===== config.mk =====
export PLATFORM = asap7
export DESIGN_NAME = wdt_sleep_ctrl
export DESIGN_NICKNAME = d
export VERILOG_FILES = /design/src/rtl/wdt_sleep_ctrl_pkg.sv /design/src/rtl/wdt_prescaler.sv /design/src/rtl/wdt_sleep_ctrl.sv
export SDC_FILE = /design/constraint.sdc
export NUM_CORES = 1
export LEC_CHECK = 0
export BUFFER_PORTS_ARGS = -buffer_cell BUFx2_ASAP7_75t_R
export CAP_MARGIN = 20
export CORE_MARGIN = 1
export CORE_UTILIZATION = 60
export CORNER = BC
export DETAILED_ROUTE_END_ITERATION = 12
export HOLD_SLACK_MARGIN = 5.0
export PLACE_DENSITY = 0.82
export SYNTH_ARGS = -nofsm -noshare
export SYNTH_HDL_FRONTEND = slang
export SYNTH_SLANG_ARGS = --single-unit

===== constraint.sdc =====
# times in ps, capacitances in fF
create_clock -name clk -period 310 [get_ports clk]
set_clock_uncertainty 5 [all_clocks]
set_input_delay 77.5 -clock clk [delete_from_list [all_inputs] [get_ports clk]]
set_output_delay 77.5 -clock clk [all_outputs]
set_load 1 [all_outputs]

===== src/rtl/wdt_sleep_ctrl_pkg.sv =====
// Shared PIC definitions: power-management FSM encoding and status register bit positions.
package wdt_sleep_ctrl_pkg;

  typedef enum logic [1:0] {
    ST_RUN   = 2'd0,
    ST_SLEEP = 2'd1,
    ST_WAKE  = 2'd2
  } pic_state_e;

  localparam int STATUS_N_TO_BIT = 4;
  localparam int STATUS_N_PD_BIT = 3;

endpackage


===== src/rtl/wdt_prescaler.sv =====
// Free-running prescaler that produces the watchdog tick, either every clock or once per 2^ps clocks.
module wdt_prescaler #(
  parameter int PS_BITS = 7
) (
  input  logic       clk,
  input  logic       rst,
  input  logic       en,
  input  logic       clr,
  input  logic       psa,
  input  logic [2:0] ps,
  output logic       tick
);

  localparam logic [PS_BITS-1:0] ONE = PS_BITS'(1);

  logic [PS_BITS-1:0] count;
  logic [PS_BITS-1:0] mask;

  // NOTE: reset is sampled on the clock edge, and every register update uses <= so that
  // all flops see the pre-edge values of each other regardless of block ordering.
  always_ff @(posedge clk) begin
    if (rst || clr || !en) count <= '0;
    else                   count <= count + ONE;
  end

  // Low ps bits of the mask set; ps=0 gives an empty mask, so the tick fires every clock.
  always_comb begin
    mask = '0;
    for (int i = 0; i < PS_BITS; i++) mask[i] = (i < int'(ps));
  end

  assign tick = en && (!psa || ((count & mask) == mask));

endmodule


===== src/rtl/wdt_sleep_ctrl.sv =====
// Watchdog timer and SLEEP/WAKE sequencer driving the n_to/n_pd status flags.
module wdt_sleep_ctrl
  import wdt_sleep_ctrl_pkg::*;
#(
  parameter int WDT_BITS = 8,
  parameter int PS_BITS  = 7
) (
  input  logic       clk,
  input  logic       rst,
  input  logic       wdt_en,
  input  logic       psa,
  input  logic [2:0] ps,
  input  logic       clrwdt_exec,
  input  logic       sleep_exec,
  input  logic       wake_evt,
  output logic       n_to,
  output logic       n_pd,
  output logic       sleeping,
  output logic       wdt_rst_req,
  output logic       wdt_wake
);

  localparam logic [WDT_BITS-1:0] ONE = WDT_BITS'(1);

  pic_state_e          state, state_next;
  logic [WDT_BITS-1:0] cnt, cnt_next;
  logic                tick, timeout, clr;
  logic                n_to_next, n_pd_next, rst_req_next, wake_next;

  wdt_prescaler #(.PS_BITS(PS_BITS)) u_prescaler (
    .clk  (clk),
    .rst  (rst),
    .en   (wdt_en),
    .clr  (clr),
    .psa  (psa),
    .ps   (ps),
    .tick (tick)
  );

  assign timeout = wdt_en && tick && (cnt == {WDT_BITS{1'b1}});

  // NOTE: every signal written here gets a default first, so no path leaves a latch behind.
  always_comb begin
    state_next   = state;
    n_to_next    = n_to;
    n_pd_next    = n_pd;
    rst_req_next = 1'b0;
    wake_next    = 1'b0;
    clr          = 1'b0;
    unique case (state)
      ST_RUN: begin
        // sleep beats clrwdt, and clrwdt suppresses a same-cycle timeout
        if (sleep_exec) begin
          state_next = ST_SLEEP;
          clr        = 1'b1;
          n_to_next  = 1'b1;
          n_pd_next  = 1'b0;
        end else if (clrwdt_exec) begin
          clr       = 1'b1;
          n_to_next = 1'b1;
          n_pd_next = 1'b1;
        end else if (timeout) begin
          clr          = 1'b1;
          n_to_next    = 1'b0;
          rst_req_next = 1'b1;
        end
      end
      ST_SLEEP: begin
        if (timeout) begin
          state_next = ST_WAKE;
          clr        = 1'b1;
          n_to_next  = 1'b0;
          wake_next  = 1'b1;
        end else if (wake_evt) begin
          state_next = ST_WAKE;
        end
      end
      ST_WAKE:  state_next = ST_RUN;
      default:  state_next = ST_RUN;
    endcase

    if (!wdt_en || clr) cnt_next = '0;
    else if (tick)      cnt_next = cnt + ONE;
    else                cnt_next = cnt;
  end

  always_ff @(posedge clk) begin
    if (rst) begin
      state       <= ST_RUN;
      cnt         <= '0;
      n_to        <= 1'b1;
      n_pd        <= 1'b1;
      sleeping    <= 1'b0;
      wdt_rst_req <= 1'b0;
      wdt_wake    <= 1'b0;
    end else begin
      state       <= state_next;
      cnt         <= cnt_next;
      n_to        <= n_to_next;
      n_pd        <= n_pd_next;
      sleeping    <= (state_next == ST_SLEEP);
      wdt_rst_req <= rst_req_next;
      wdt_wake    <= wake_next;
    end
  end

endmodule


## Word-level counts from Yosys, hierarchy flattened

Index checks and enable logic that the tools add are counted.

| storage, ports and cells | value |
|---|---|
| bits in registers | 22 |
| word-level logic and storage cells | 54 |
| input port bits | 10 |

| cells by class | value |
|---|---|
| reduce and logical (&&, ||, !) cells | 16 |
| eq/ne operators | 4 |
| muxes and demuxes | 14 |
| $add $sub $neg | 2 |
| bitwise logic cells | 3 |
| magnitude comparators | 7 |

Operators with widths:

| kind | count |
|---|---|
| 3-bit < comparator, first input constant | 3 |
| 8-bit by 1-bit adder with 8-bit output, second input constant | 1 |
| 8-bit equality test, second input constant | 1 |
| 1-bit 2-to-1 mux | 8 |
| 7-bit by 1-bit adder with 7-bit output, second input constant | 1 |
| 7-bit bitwise AND | 1 |
| 7-bit equality test | 1 |
| 1-bit by 3-bit < comparator with 1-bit output, first input constant | 2 |
| 2-bit by 3-bit < comparator with 1-bit output, first input constant | 2 |
| 2-bit 2-to-1 mux | 3 |
| 2-bit by 1-bit equality test with 1-bit output, second input constant | 2 |
| 1-bit logical OR | 4 |
| 1-bit one-hot mux with 2 select lines | 2 |
| 2-bit one-hot mux with 2 select lines | 1 |
| 2-bit nonzero test | 2 |
| 2-bit OR reduction | 2 |
| 4-bit OR reduction | 1 |
| 1-bit logical AND | 3 |
| 1-bit logical NOT | 2 |
| 2-bit logical NOT | 1 |
| 1-bit NOT | 2 |
| 2-bit AND reduction | 1 |

## Depth between registers and ports, before layout

Gate-level depths: netlist of run 1.

| depth | value |
|---|---|
| word-level depth | 13 |
| mapped depth | 8 |
| depth with buffers taken out | 5 |

## Modules after synthesis

Synthesis of run 1 repeated with hierarchy kept, for this count alone.

| unflattened totals | value |
|---|---|
| cell total of the unflattened synthesis | 107 |
| area total of the unflattened synthesis | 14.784 um^2 |

Modules (own cells, without submodules):

| module | cells each | instances | area each (um^2) | seq. area each (um^2) |
|---|---|---|---|---|
| wdt_sleep_ctrl | 70 | 1 | 9.623 | 4.082 |
| wdt_prescaler | 37 | 1 | 5.161 | 2.041 |

## Worst setup path after synthesis of run 1

No wires, ideal clock.

| timing path | value |
|---|---|
| path type | in2reg |
| start | in ps[0] |
| end | reg cnt[5] |
| arrival time | 200.1 ps |
| path buffers | 2 |
| library setup time | 15.2 ps |
| setup slack | 89.7 ps |
| cell stages on the path | 7 |
| cells stage by stage | OR2x2 -> AO221x1 -> AO221x1 -> BUFx6f -> BUFx4f -> OAI21x1 -> AND3x2 |

| on the way | value |
|---|---|
| word-level cells in the longest chain between the ends | 13 |

Ends and longest elaborated chain:

| item | line | source |
|---|---|---|
| from (decl) | wdt_sleep_ctrl.sv:12 | `input logic [2:0] ps,` |
| 1-bit by 3-bit < comparator with 1-bit output (tied with other cells) | wdt_prescaler.sv:29 | `for (int i = 0; i < PS_BITS; i++) mask[i] = (i < int'(ps));` |
| 7-bit bitwise AND | wdt_prescaler.sv:32 | `assign tick = en && (!psa \|\| ((count & mask) == mask));` |
| 7-bit equality test (*) | wdt_prescaler.sv:32 |  |
| 1-bit logical OR (*) | wdt_prescaler.sv:32 |  |
| 1-bit logical AND (*) | wdt_prescaler.sv:32 |  |
| 1-bit logical AND (2 in a row) | wdt_sleep_ctrl.sv:40 | `assign timeout = wdt_en && tick && (cnt == {WDT_BITS{1'b1}});` |
| 1-bit 2-to-1 mux | wdt_sleep_ctrl.sv:62, wdt_sleep_ctrl.sv:69 |  |
| 1-bit 2-to-1 mux | wdt_sleep_ctrl.sv:58 | `end else if (clrwdt_exec) begin` |
| 1-bit 2-to-1 mux | wdt_sleep_ctrl.sv:53 | `if (sleep_exec) begin` |
| 1-bit one-hot mux with 2 select lines | wdt_sleep_ctrl.sv:50 | `unique case (state)` |
| 1-bit logical OR | wdt_sleep_ctrl.sv:82 | `if (!wdt_en \|\| clr) cnt_next = '0;` |
| 2-bit OR reduction (no source line) | - |  |
| to (signal assigned) | wdt_sleep_ctrl.sv:98 | `cnt <= cnt_next;` |
| to (decl) | wdt_sleep_ctrl.sv:26 | `logic [WDT_BITS-1:0] cnt, cnt_next;` |

Every way passes the cells marked *; elsewhere a longest branch is shown, timed or not.
A chain may end at the register's enable or synchronous reset.

## Worst setup path after layout of run 1

| timing path | value |
|---|---|
| start | reg u_prescaler.count[0] |
| end | reg cnt[0] |

| on the way | value |
|---|---|
| word-level cells in the longest chain between the ends | 12 |

Ends and longest elaborated chain:

| item | line | source |
|---|---|---|
| from (decl) | wdt_prescaler.sv:16 | `logic [PS_BITS-1:0] count;` |
| from (signal assigned) | wdt_prescaler.sv:23 | `else count <= count + ONE;` |
| 7-bit bitwise AND (*) | wdt_prescaler.sv:32 |  |
| 7-bit equality test (*) | wdt_prescaler.sv:32 |  |
| 1-bit logical OR (*) | wdt_prescaler.sv:32 |  |
| 1-bit logical AND (*) | wdt_prescaler.sv:32 |  |
| 1-bit logical AND (2 in a row) | wdt_sleep_ctrl.sv:40 |  |
| 1-bit 2-to-1 mux | wdt_sleep_ctrl.sv:62, wdt_sleep_ctrl.sv:69 |  |
| 1-bit 2-to-1 mux | wdt_sleep_ctrl.sv:58 |  |
| 1-bit 2-to-1 mux | wdt_sleep_ctrl.sv:53 |  |
| 1-bit one-hot mux with 2 select lines | wdt_sleep_ctrl.sv:50 |  |
| 1-bit logical OR | wdt_sleep_ctrl.sv:82 |  |
| 2-bit OR reduction (no source line) | - |  |

Marks and branches as above.

==> impl_metrics.py, run 1 <==
metrics = {
    "floorplan": {
        "rows": 17,
        "floorplan.die.width_um": 6.92,
        "die_height_um": 6.92,
        "floorplan.core_area_um2": 22.3,
        "ports": 15,
        "start_util_pct": 65.2,
        "dieArea_um2": 47.9,
    },
    "global_route": {
        "overflow": 0,
        "track_usage_pct": 5.42,
        "grt_start_max_net_pins": 17,
        "grt_first_pass_wirelength_um": 356,
        "via_count_of_the_first_global_routing_pass": 894,
    },
    "clock_tree": {
        "clock-sinks": 21,
        "h-tree-depth": 1,
        "postCtsSetupRepairBufs": 0,
        "cts.reportedPaths.clkPinSlew_ps": 26,
        "tritoncts": "built",
        "post_cts.resized_instances": 0,
        "cts-root-to-sink-buffers": 2,
        "clk_root_buffer_cell": "BUFx2",
        "postCtsHoldBufs": 0,
        "worstSkewPairLatency_ps": 34,
        "cts_made_buffers": 3,
    },
    "setup_path": {
        "timing.critical_path.buf_inv": 0,
        "worst_path_most_repeated_cell": "AO221x1",
        "crit_required_ps": 334,
        "critical_path_arrival_ps": 270,
        "timing.critical_path.slowest_cell_delay_ps": 56,
        "r2r_setup_slack_ps": 65,
        "worstSetupStartpointType": "register",
        "r2r-end": "cnt[0]$_SDFFE_PP0P_",
        "critPathMaxFanout": 16,
        "worstReg2RegStart": "u_prescaler.count[0]$_SDFF_PP0_",
        "critical_path_class": "reg2reg",
        "ordered_cell_list_for_the_critical_path": "OR4x2 -> AO221x1 -> AO221x1 -> XOR2x2 -> AND2x2",
        "reg2regPathDepth": 5,
        "timing.critical_path.max_delay_family": "compound AO/OA/AOI/OAI gates",
        "worst_setup_path_end_kind": "register",
        "slowest_stage": "DFFHQNx1",
    },
    "layout": {
        "ant_cells": 0,
        "syn2layout_area_growth_pct": 12.5,
        "multiInputGateArea_um2": 7.51,
        "sequential_cell_area_um2": 6.12,
        "design_area_um2": 16.4,
        "fillerInstances": 117,
        "finish.net_count": 130,
        "proportion_of_layout_cells_with_a_drive_suffix_above_1_pct": 42.0,
    },
    "pwr": {
        "clkPwrFrac_pct": 27.9,
        "vdd_ir_drop_max_mv": 4.08,
        "power.combinational.fraction_pct": 10.8,
        "p_sw_share_pct": 24.5,
        "power_frac_seq_pct": 61.3,
        "power.density_cell_area_mw_per_mm2": 10500,
        "internal_power_uw": 129,
        "p_leak_nw": 10.0,
        "p_sw_uw": 41.9,
        "total_power_uw": 171,
    },
    "routing": {
        "detail_route.drc_violations": 0,
        "detail-route-antenna-nets": 0,
        "wl_um": 200,
        "drt_first_pass_iters": 2,
        "viasPerCell": 6.29,
        "vias_post_dr": 963,
        "drt-wirelength-per-cell_um": 1.31,
        "initialDrtViolationCount": 47,
    },
    "synth": {
        "synth_top_area_share_pct": 42.1,
        "synth_cell_type_count": 29,
        "syn_nets": 115,
        "synth_seq_area_share_pct": 42.1,
        "syn-mean-instance-area_um2": 0.139,
        "synthesis.area_um2": 14.6,
        "synthDominantAreaCellType": "DFFHQNx1",
        "largest_cells_by_area_after_synthesis": "DFFHQNx1 (42%), OAI21x1 (6.4%), AND2x2 (3.6%)",
        "synth.ff_latch_count": 21,
        "number_of_instances_in_the_synthesized_netlist": 105,
        "synth-warning-count": 1,
        "ys.flop_type": "DFFHQNx1",
        "synthArstFlopShare_pct": 0,
    },
    "place": {
        "dp_hpwl_um": 153,
        "pre_cts_slack_ps": 49.7,
        "placed_cell_area_um2": 16.1,
        "finalWeightedCongestion": 0.506,
        "place.port_buffers": 14,
    },
    "min_path": {
        "worstHoldEndpoint": "u_prescaler.count[3]$_SDFF_PP0_",
        "min-delay-path-class": "reg2reg",
        "hold_start": "u_prescaler.count[3]$_SDFF_PP0_",
        "hold_path_depth": 2,
    },
    "timing": {
        "fin_setup_tns_ps": 0,
        "hold_violations": 0,
        "setup_viol": 0,
        "tightestPinTransition_ps": 99.5,
        "post-route-period-util_pct": 79.1,
        "maxSlewHeadroom_pct": 68.9,
        "postLayoutSetupSlackWorst_ps": 64.8,
        "timing.final.crit_period_ps": 245,
        "slew_violations": 0,
        "maxClockFrequency_ghz": 4.08,
        "final.hold.worst_slack_ps": 41.1,
        "grt_setup_unrepaired": "no",
    },
    "status": {
        "status": "complete, no violations",
    },
    "run": {
        "max_cap_viol_count": 0,
    },
}
-- synthesized netlist by cell type (4+ instances only) --
cell type   n
DFFHQNx1   21
INVx1      10
OAI21x1     8
AND2x2      6
AO21x1      5
OR2x2       5
AND3x1      4
NAND2x1     4
OA211x2     4
OR3x4       4
OR4x1       4
-- cells by family after synthesis --
family / Yosys count / share of synthesized area, %
and+or+nand+nor: 41 / 27.5
AOI/OAI and AO/OA: 26 / 20.8
DFF: 21 / 42.1
buffers and inverters: 14 / 6.31
xor gates and xnor gates: 3 / 3.31
-- state kept, by name (all words and copies together), names as in the netlist --
signal / cells
wdt_wake: 1
state: 2
cnt: 8
n_to: 1
wdt_rst_req: 1
n_pd: 1
u_prescaler.count: 7
-- worst reg2reg max path, delay by kind of cell, from the launching register on --
| family | cells | stage delay, ps |
|---|---|---|
| AO/OA/AOI/OAI | 2 | 82 |
| XOR/XNOR | 1 | 41 |
| flip-flops | 1 | 56 |
| AND/OR/NAND/NOR | 2 | 56 |
-- area by class of cell --
class,count,area share (%)
Clock buffer,4,1.78
Tap cell,34,6.06
Sequential cell,21,37.4
Inverter,10,2.67
Timing Repair Buffer,14,6.23
Multi-Input combinational cell,70,45.9
-- worst max-delay path by stage --
stage                                    startpoint                   to  depth (start not counted)
floorplan                                     ps[0]  cnt[5]$_SDFFE_PP0P_                          7
global placement                              ps[1]  cnt[0]$_SDFFE_PP0P_                          6
detailed placement                            ps[1]  cnt[0]$_SDFFE_PP0P_                          6
CTS                 u_prescaler.count[0]$_SDFF_PP0_  cnt[0]$_SDFFE_PP0P_                          5
global route        u_prescaler.count[0]$_SDFF_PP0_  cnt[0]$_SDFFE_PP0P_                          5
finish              u_prescaler.count[0]$_SDFF_PP0_  cnt[0]$_SDFFE_PP0P_                          5
-- per-stage QoR --
step / util [%] / std cells
finish: 73.4 / 153
global route: 73.4 / 153
CTS: 73.4 / 153
detailed placement: 72.1 / 149
global placement: 72.1 / 149
floorplan: - / 105
-- cells in the final DEF (no fill, tap or decap), types with 2 or more instances in the layout --
cell type	netlist	final
DFFHQNx1	21	21
BUFx2	1	18
INVx1	10	10
OAI21x1	8	8
AND2x2	6	6
AO21x1	5	5
OR2x2	5	5
OR4x1	4	4
OR3x4	4	4
NAND2x1	4	4
OA211x2	4	4
AND3x1	4	4
OR3x1	3	3
AND3x2	3	3
XOR2x2	3	3
OR3x2	2	2
OA21x2	2	2
AO221x1	2	2
AOI21x1	2	2
NOR2x1	2	2
-- routing by layer --
layer | wire length, um | part of all wire (%) | vias up | track usage (%)
M3 | 99 | 50 | 48 | 10.3
M1 | - | - | 397 | -
M2 | 79 | 40 | 509 | 12.2
M4 | 16 | 8.0 | 9 | 2.06
M7 | 0 | 0 | - | 0
M6 | 0 | 0 | 0 | 0
M5 | 5 | 2.5 | 0 | 1.93
-- power groups by stage --
stage	Sequential, mW	Combinational, mW	Clock [mW]
2_1_floorplan	0.109	0.0157	0
3_3_place_gp	0.109	0.0182	0
3_5_place_dp	0.109	0.0185	0
4_1_cts	0.105	0.0185	0.0486
5_1_grt	0.105	0.0193	0.0507
6_report	0.105	0.0185	0.0477
(Power assumes the default switching activity.)
==> inputs of run 2 (changes only) <==
ABC_AREA = 1   (was not set)
CORE_UTILIZATION = 52   (was 60)
PLACE_DENSITY = 0.75   (was 0.82)
clock period = 220 ps   (was 310 ps; I/O delays follow)
==> run 2 against run 1 <==
Compared with the run above: sequential share of layout area shrank 6.6 points; via count grew 5.8%; worst hold slack lost 13 ps; synthesized cell count grew 24%; synthesized area grew 16%; die area grew 24%; fmax grew 23%; cell area grew 22%; routed wire length grew 11%; first-iteration DRC count shrank 66%; largest cell class unchanged; combinational power grew 86%.
==> impl_metrics.py, run 2 <==
metrics = {
    "clock_tree": {
        "cts-root-to-sink-buffers": 2,
        "post_cts.resized_instances": 0,
        "postCtsSetupRepairBufs": 0,
        "h-tree-depth": 1,
        "clk_root_buffer_cell": "BUFx2",
        "clock-sinks": 21,
        "cts.reportedPaths.clkPinSlew_ps": 30,
        "tritoncts": "built",
        "cts_made_buffers": 3,
        "worstSkewPairLatency_ps": 36,
        "postCtsHoldBufs": 0,
    },
    "layout": {
        "syn2layout_area_growth_pct": 18.2,
        "largest_register": "cnt",
        "finish.net_count": 162,
        "finish.utilization_pct": 65.7,
        "largest_reg_flops": 8,
        "layout.cells.most_common": "NOR2x1",
        "design_area_um2": 19.9,
        "ant_cells": 0,
        "proportion_of_layout_cells_with_a_drive_suffix_above_1_pct": 32.5,
        "largest_registers": "cnt (8), u_prescaler.count (7), state (2)",
        "layout_common_cells": "NOR2x1 (24), INVx1 (21), DFFHQNx1 (20), BUFx2 (17), AOI21x1 (16)",
    },
    "floorplan": {
        "start_util_pct": 55.6,
        "rows": 20,
        "floorplan.core_area_um2": 30.3,
        "die_height_um": 7.70,
        "ports": 15,
        "dieArea_um2": 59.2,
        "floorplan.die.width_um": 7.70,
    },
    "routing": {
        "detail_route.drc_violations": 0,
        "wl_um": 222,
        "vias_post_dr": 1019,
        "detail-route-antenna-nets": 0,
        "drt_first_pass_iters": 2,
        "drt-wirelength-per-cell_um": 1.16,
        "viasPerCell": 5.34,
        "initialDrtViolationCount": 16,
    },
    "timing": {
        "grt_setup_unrepaired": "no",
        "fin_setup_tns_ps": 0,
        "final.hold.worst_slack_ps": 28.0,
        "hold_violations": 0,
        "tightestPinTransition_ps": 44.7,
        "post-route-period-util_pct": 90.4,
        "setup_viol": 0,
        "maxClockFrequency_ghz": 5.03,
        "maxSlewHeadroom_pct": 86.0,
        "postLayoutSetupSlackWorst_ps": 21.1,
        "timing.final.crit_period_ps": 199,
        "slew_violations": 0,
    },
    "pwr": {
        "power.density_cell_area_mw_per_mm2": 15500,
        "p_leak_nw": 12.0,
        "p_sw_share_pct": 22.4,
        "internal_power_uw": 240,
        "clkPwrFrac_pct": 40.9,
        "p_sw_uw": 69.1,
        "power_frac_seq_pct": 47.9,
        "vdd_ir_drop_max_mv": 12.1,
        "power.combinational.fraction_pct": 11.1,
    },
    "setup_path": {
        "critical_path_class": "reg2reg",
        "r2r_setup_slack_ps": 21,
        "critical_path_arrival_ps": 222,
        "r2r-end": "cnt[4]$_SDFFE_PP0P_",
        "timing.critical_path.slowest_cell_delay_ps": 54,
        "worstSetupStartpointType": "register",
        "worst_setup_path_end_kind": "register",
        "reg2regPathDepth": 9,
        "slowest_stage": "DFFHQNx1",
        "worstReg2RegStart": "u_prescaler.count[1]$_SDFF_PP0_",
        "ordered_cell_list_for_the_critical_path": "NOR2x2 -> NAND2x2 -> NOR2x1 -> AOI21x1 -> OAI21x1 -> NAND3x2 -> OAI21x1 -> BUFx3 -> NOR2x1",
        "critPathMaxFanout": 8,
        "crit_required_ps": 243,
    },
    "global_route": {
        "overflow": 0,
        "grt_first_pass_wirelength_um": 408,
        "track_usage_pct": 5.20,
        "via_count_of_the_first_global_routing_pass": 1022,
        "grt_start_max_net_pins": 14,
    },
    "synth": {
        "synthesis.area_um2": 16.9,
        "synthArstFlopShare_pct": 0,
        "synthDominantAreaCellType": "DFFHQNx1",
        "synth.most_common_cell": "NOR2x1",
        "largest_cells_by_area_after_synthesis": "DFFHQNx1 (36%), NOR2x1 (12%), AOI21x1 (11%)",
        "synth.ff_latch_count": 21,
        "syn-mean-instance-area_um2": 0.130,
        "synth_cell_type_count": 19,
        "ys_top_cells_by_count": "NOR2x1 (24), DFFHQNx1 (21), INVx1 (21)",
        "synth_top_area_share_pct": 36.3,
        "ys.flop_type": "DFFHQNx1",
        "number_of_instances_in_the_synthesized_netlist": 130,
        "synth-warning-count": 1,
        "syn_nets": 140,
        "synth_seq_area_share_pct": 36.3,
    },
    "min_path": {
        "min-delay-path-class": "in2reg",
        "hold_path_depth": 3,
        "hold_start": "wake_evt",
        "worstHoldEndpoint": "state[1]$_SDFF_PP0_",
    },
    "status": {
        "status": "complete, no violations",
    },
    "place": {
        "pre_cts_slack_ps": 12.9,
        "dp_hpwl_um": 191,
        "place.port_buffers": 14,
        "placed_cell_area_um2": 19.3,
        "finalWeightedCongestion": 0.471,
    },
    "run": {
        "max_cap_viol_count": 0,
    },
}
==> run 2: per-layer routing <==
layer  wire length, um  up-vias  GRT usage (%)  part of all wire (%)
M1                   -      441              -                     -
M2                  92      533           11.7                    41
M5                   8        0           2.02                   3.6
M6                   0        0              0                     0
M4                  13       12           1.91                   5.9
M3                 108       33           9.80                    49
M7                   0        -              0                     0
==> run 2: cells by family after synthesis <==
| logic type | after synthesis | share of synthesized area, % |
|---|---|---|
| AND/OR/NAND/NOR | 48 | 27.1 |
| AO/OA/AOI/OAI | 25 | 17.1 |
| XOR/XNOR | 13 | 12.4 |
| buffers and inverters | 23 | 7.17 |
| flip-flops | 21 | 36.3 |
==> run 2: worst max-delay path: cells and delay by family, from the launching register on <==
family / cells / cell delay, ps
and+or+nand+nor: 5 / 70
buffers and inverters: 1 / 21
DFF: 1 / 54
AOI/OAI and AO/OA: 3 / 37
==> run 2: worst max path at each step <==
| stage | startpoint | endpoint | slack (ps) | cells past startpoint |
|---|---|---|---|---|
| floorplan | u_prescaler.count[1]$_SDFF_PP0_ | cnt[0]$_SDFFE_PP0P_ | -8 | 9 |
| global placement | ps[1] | cnt[4]$_SDFFE_PP0P_ | 17 | 11 |
| detailed placement | ps[1] | cnt[1]$_SDFFE_PP0P_ | 13 | 11 |
| CTS | u_prescaler.count[1]$_SDFF_PP0_ | cnt[4]$_SDFFE_PP0P_ | 22 | 9 |
| global route | u_prescaler.count[1]$_SDFF_PP0_ | cnt[4]$_SDFFE_PP0P_ | 12 | 9 |
| finish | u_prescaler.count[1]$_SDFF_PP0_ | cnt[4]$_SDFFE_PP0P_ | 21 | 9 |
==> run 2: final cells by class <==
type                    instances  area [um^2]
fillers                       171         10.4
multi-input cells              86         9.54
clock buffers                   4        0.656
inverters                      21        0.919
flip-flops and latches         21         6.14
repair buffers                 19         1.52
well taps                      40         1.17
==> run 2: power groups by stage <==
| stage | Sequential (mW) | Clock (mW) | Combinational (mW) |
|---|---|---|---|
| 6_report | 0.148 | 0.127 | 0.0345 |
| 2_1_floorplan | 0.154 | 0 | 0.0259 |
| 5_1_grt | 0.148 | 0.131 | 0.0361 |
| 4_1_cts | 0.148 | 0.128 | 0.0347 |
| 3_5_place_dp | 0.154 | 0 | 0.0346 |
| 3_3_place_gp | 0.154 | 0 | 0.0343 |
==> run 2: stage by stage <==
stage,std cells,power (mW)
6_report,191,0.309
5_1_grt,191,0.316
4_1_cts,191,0.310
3_5_place_dp,187,0.189
3_3_place_gp,187,0.188
2_1_floorplan,130,0.180
==> inputs of run 3 (changes only) <==
clock period = 180 ps   (was 220 ps; I/O delays follow)
==> run 3 against run 2 <==
Compared with the run above: sequential share of layout area is 1.4 points lower; combinational power up 34%; flip-flop and latch count unchanged; global-route usage about the same; cell area up 4.9%; worst hold slack got worse by 8.8 ps; non-clock buffer count is 15 higher; via count grew 5.0%; setup slack got worse by 20 ps; routed wire length fell by 0.90%; fmax rose by 11%; highest routed layer unchanged.
==> impl_metrics.py, run 3 (synthesis gave the netlist of run 2 again) <==
metrics = {
    "run": {
        "max_cap_viol_count": 0,
    },
    "clock_tree": {
        "clock-sinks": 21,
        "cts-root-to-sink-buffers": 2,
        "clk_root_buffer_cell": "BUFx2",
        "cts_made_buffers": 3,
        "tritoncts": "built",
        "postCtsHoldBufs": 0,
        "cts.reportedPaths.clkPinSlew_ps": 24,
        "h-tree-depth": 1,
        "worstSkewPairLatency_ps": 34,
    },
    "routing": {
        "highest-signal-layer": "M5",
        "detail_route.wirelength.m2_um": 90,
        "initialDrtViolationCount": 2,
        "wl_um": 220,
        "vias_post_dr": 1070,
        "route.m4.wl_um": 12,
        "drt-wirelength-per-cell_um": 1.07,
        "detail_route.drc_violations": 0,
        "drt_first_pass_iters": 2,
        "m3_wirelength_um": 108,
        "detail-route-antenna-nets": 0,
        "viasPerCell": 5.19,
    },
    "status": {
        "status": "complete, no violations",
    },
    "timing": {
        "tightestPinTransition_ps": 36.9,
        "maxSlewHeadroom_pct": 88.5,
        "timing.final.crit_period_ps": 179,
        "postLayoutSetupSlackWorst_ps": 1.07,
        "post-route-period-util_pct": 99.4,
        "maxClockFrequency_ghz": 5.59,
        "slew_violations": 0,
        "setup_viol": 0,
        "hold_violations": 0,
        "grt_setup_unrepaired": "yes",
    },
    "place": {
        "numPlacedInstances": 199,
        "place.port_buffers": 14,
        "finalWeightedCongestion": 0.486,
        "dp_hpwl_um": 186,
        "pre_cts_slack_ps": -12.7,
    },
    "global_route": {
        "grt_start_max_net_pins": 12,
        "via_count_of_the_first_global_routing_pass": 1058,
        "grt_first_pass_wirelength_um": 404,
        "overflow": 0,
        "track_usage_pct": 5.20,
    },
    "layout": {
        "layoutNonFillerInstCount": 206,
        "finish.net_count": 177,
        "layout.cells.most_common": "NOR2x1",
        "proportion_of_layout_cells_with_a_drive_suffix_above_1_pct": 39.2,
        "largest_register": "cnt",
        "layout_common_cells": "NOR2x1 (24), INVx1 (20), DFFHQNx1 (20), BUFx3 (19), BUFx2 (18)",
        "ant_cells": 0,
        "largest_reg_flops": 8,
        "fillerInstances": 155,
        "largest_registers": "cnt (8), u_prescaler.count (7), state (2)",
        "syn2layout_area_growth_pct": 23.9,
    },
    "floorplan": {
        "floorplan.core_area_um2": 30.3,
        "dieArea_um2": 59.2,
        "start_util_pct": 55.6,
        "rows": 20,
        "die_height_um": 7.70,
        "floorplan.die.width_um": 7.70,
        "ports": 15,
    },
    "setup_path": {
        "r2r_setup_slack_ps": 1,
        "worst_setup_path_end_kind": "register",
        "reg2regPathDepth": 8,
        "r2r-end": "cnt[0]$_SDFFE_PP0P_",
        "critical_path_class": "reg2reg",
        "crit_required_ps": 201,
        "worstSetupStartpoint": "u_prescaler.count[0]$_SDFF_PP0_",
        "worstReg2RegStart": "u_prescaler.count[0]$_SDFF_PP0_",
        "worstSetupStartpointType": "register",
        "critical_path_arrival_ps": 200,
        "critPathMaxFanout": 4,
    },
    "min_path": {
        "min-delay-path-class": "in2reg",
        "hold_path_depth": 3,
        "hold_start": "wake_evt",
        "worstHoldEndpoint": "state[1]$_SDFF_PP0_",
    },
    "pwr": {
        "p_leak_nw": 13.5,
        "total_power_uw": 308,
        "vdd_ir_drop_max_mv": 8.72,
        "power.density_cell_area_mw_per_mm2": 14700,
    },
}
run 3: changes by cell type in the layout (fill, tap and decap cells not counted):
cell,previous run,this run
BUFx2,17,18
BUFx24,1,0
INVx3,0,1
BUFx3,4,19
INVx1,21,20
run 3: area by class of cell:
type	count	area [um^2]	share of cell area [%]
Inverter	21	0.948	4.53
Clock buffer	4	0.292	1.39
Multi-Input combinational cell	86	9.54	45.6
Tap cell	40	1.17	5.58
Sequential cell	21	6.14	29.4
Timing Repair Buffer	34	2.83	13.5
run 3: per-layer routing:
layer  vias to the layer above  global-route usage, %
M2                         558                   11.3
M1                         471                      -
M4                          12                   1.77
M7                           -                      0
M5                           0                   1.95
M6                           0                      0
M3                          29                   10.3
run 3: stage by stage:
stage          TNS, ps  instance area, um^2  util [%]  hold WS [ps]
5_1_grt          -74.0                 20.9      68.9          18.0
3_3_place_gp      -139                 20.3      67.1          36.1
4_1_cts              0                 20.8      68.7          18.7
3_5_place_dp      -175                 20.3      67.1          36.5
2_1_floorplan     -646                 16.9         -          36.9
6_report             0                 20.9      68.9          19.2
run 3: critical path: stages, from the launching register on:
cell      delay [ps]
DFFHQNx2          52
NOR2x2            13
NAND2x2           10
NOR2x1             9
AOI21x1           11
OAI21x1           16
NAND2x1           20
XNOR2x2           28
NOR2x1             8
run 3: power by group:
part / internal, mW / switching (mW) / leakage, nW / total (mW)
logic: 0.0216 / 0.0246 / 9.93 / 0.0462
clock network: 0.0298 / 0.0511 / 0.174 / 0.0809
registers: 0.178 / 0.00257 / 3.43 / 0.181
total: 0.230 / 0.0783 / 13.5 / 0.308
run 3: worst max path at each step:
stage,to,slack [ps],cells after the start
6_report,cnt[0]$_SDFFE_PP0P_,1,8
5_1_grt,cnt[5]$_SDFFE_PP0P_,-7,9
4_1_cts,cnt[0]$_SDFFE_PP0P_,0.1,8
3_5_place_dp,cnt[4]$_SDFFE_PP0P_,-13,10
3_3_place_gp,cnt[3]$_SDFFE_PP0P_,-10,10
2_1_floorplan,cnt[0]$_SDFFE_PP0P_,-48,9
run 3: repair_timing:
| item | 4_1_cts | 5_1_grt |
|---|---|---|
| setup buffers | 2 | 1 |
| pin swaps | 6 | 5 |
| endpoints found under the setup margin | 7 | 17 |
| gates resized for setup | 1 | 0 |
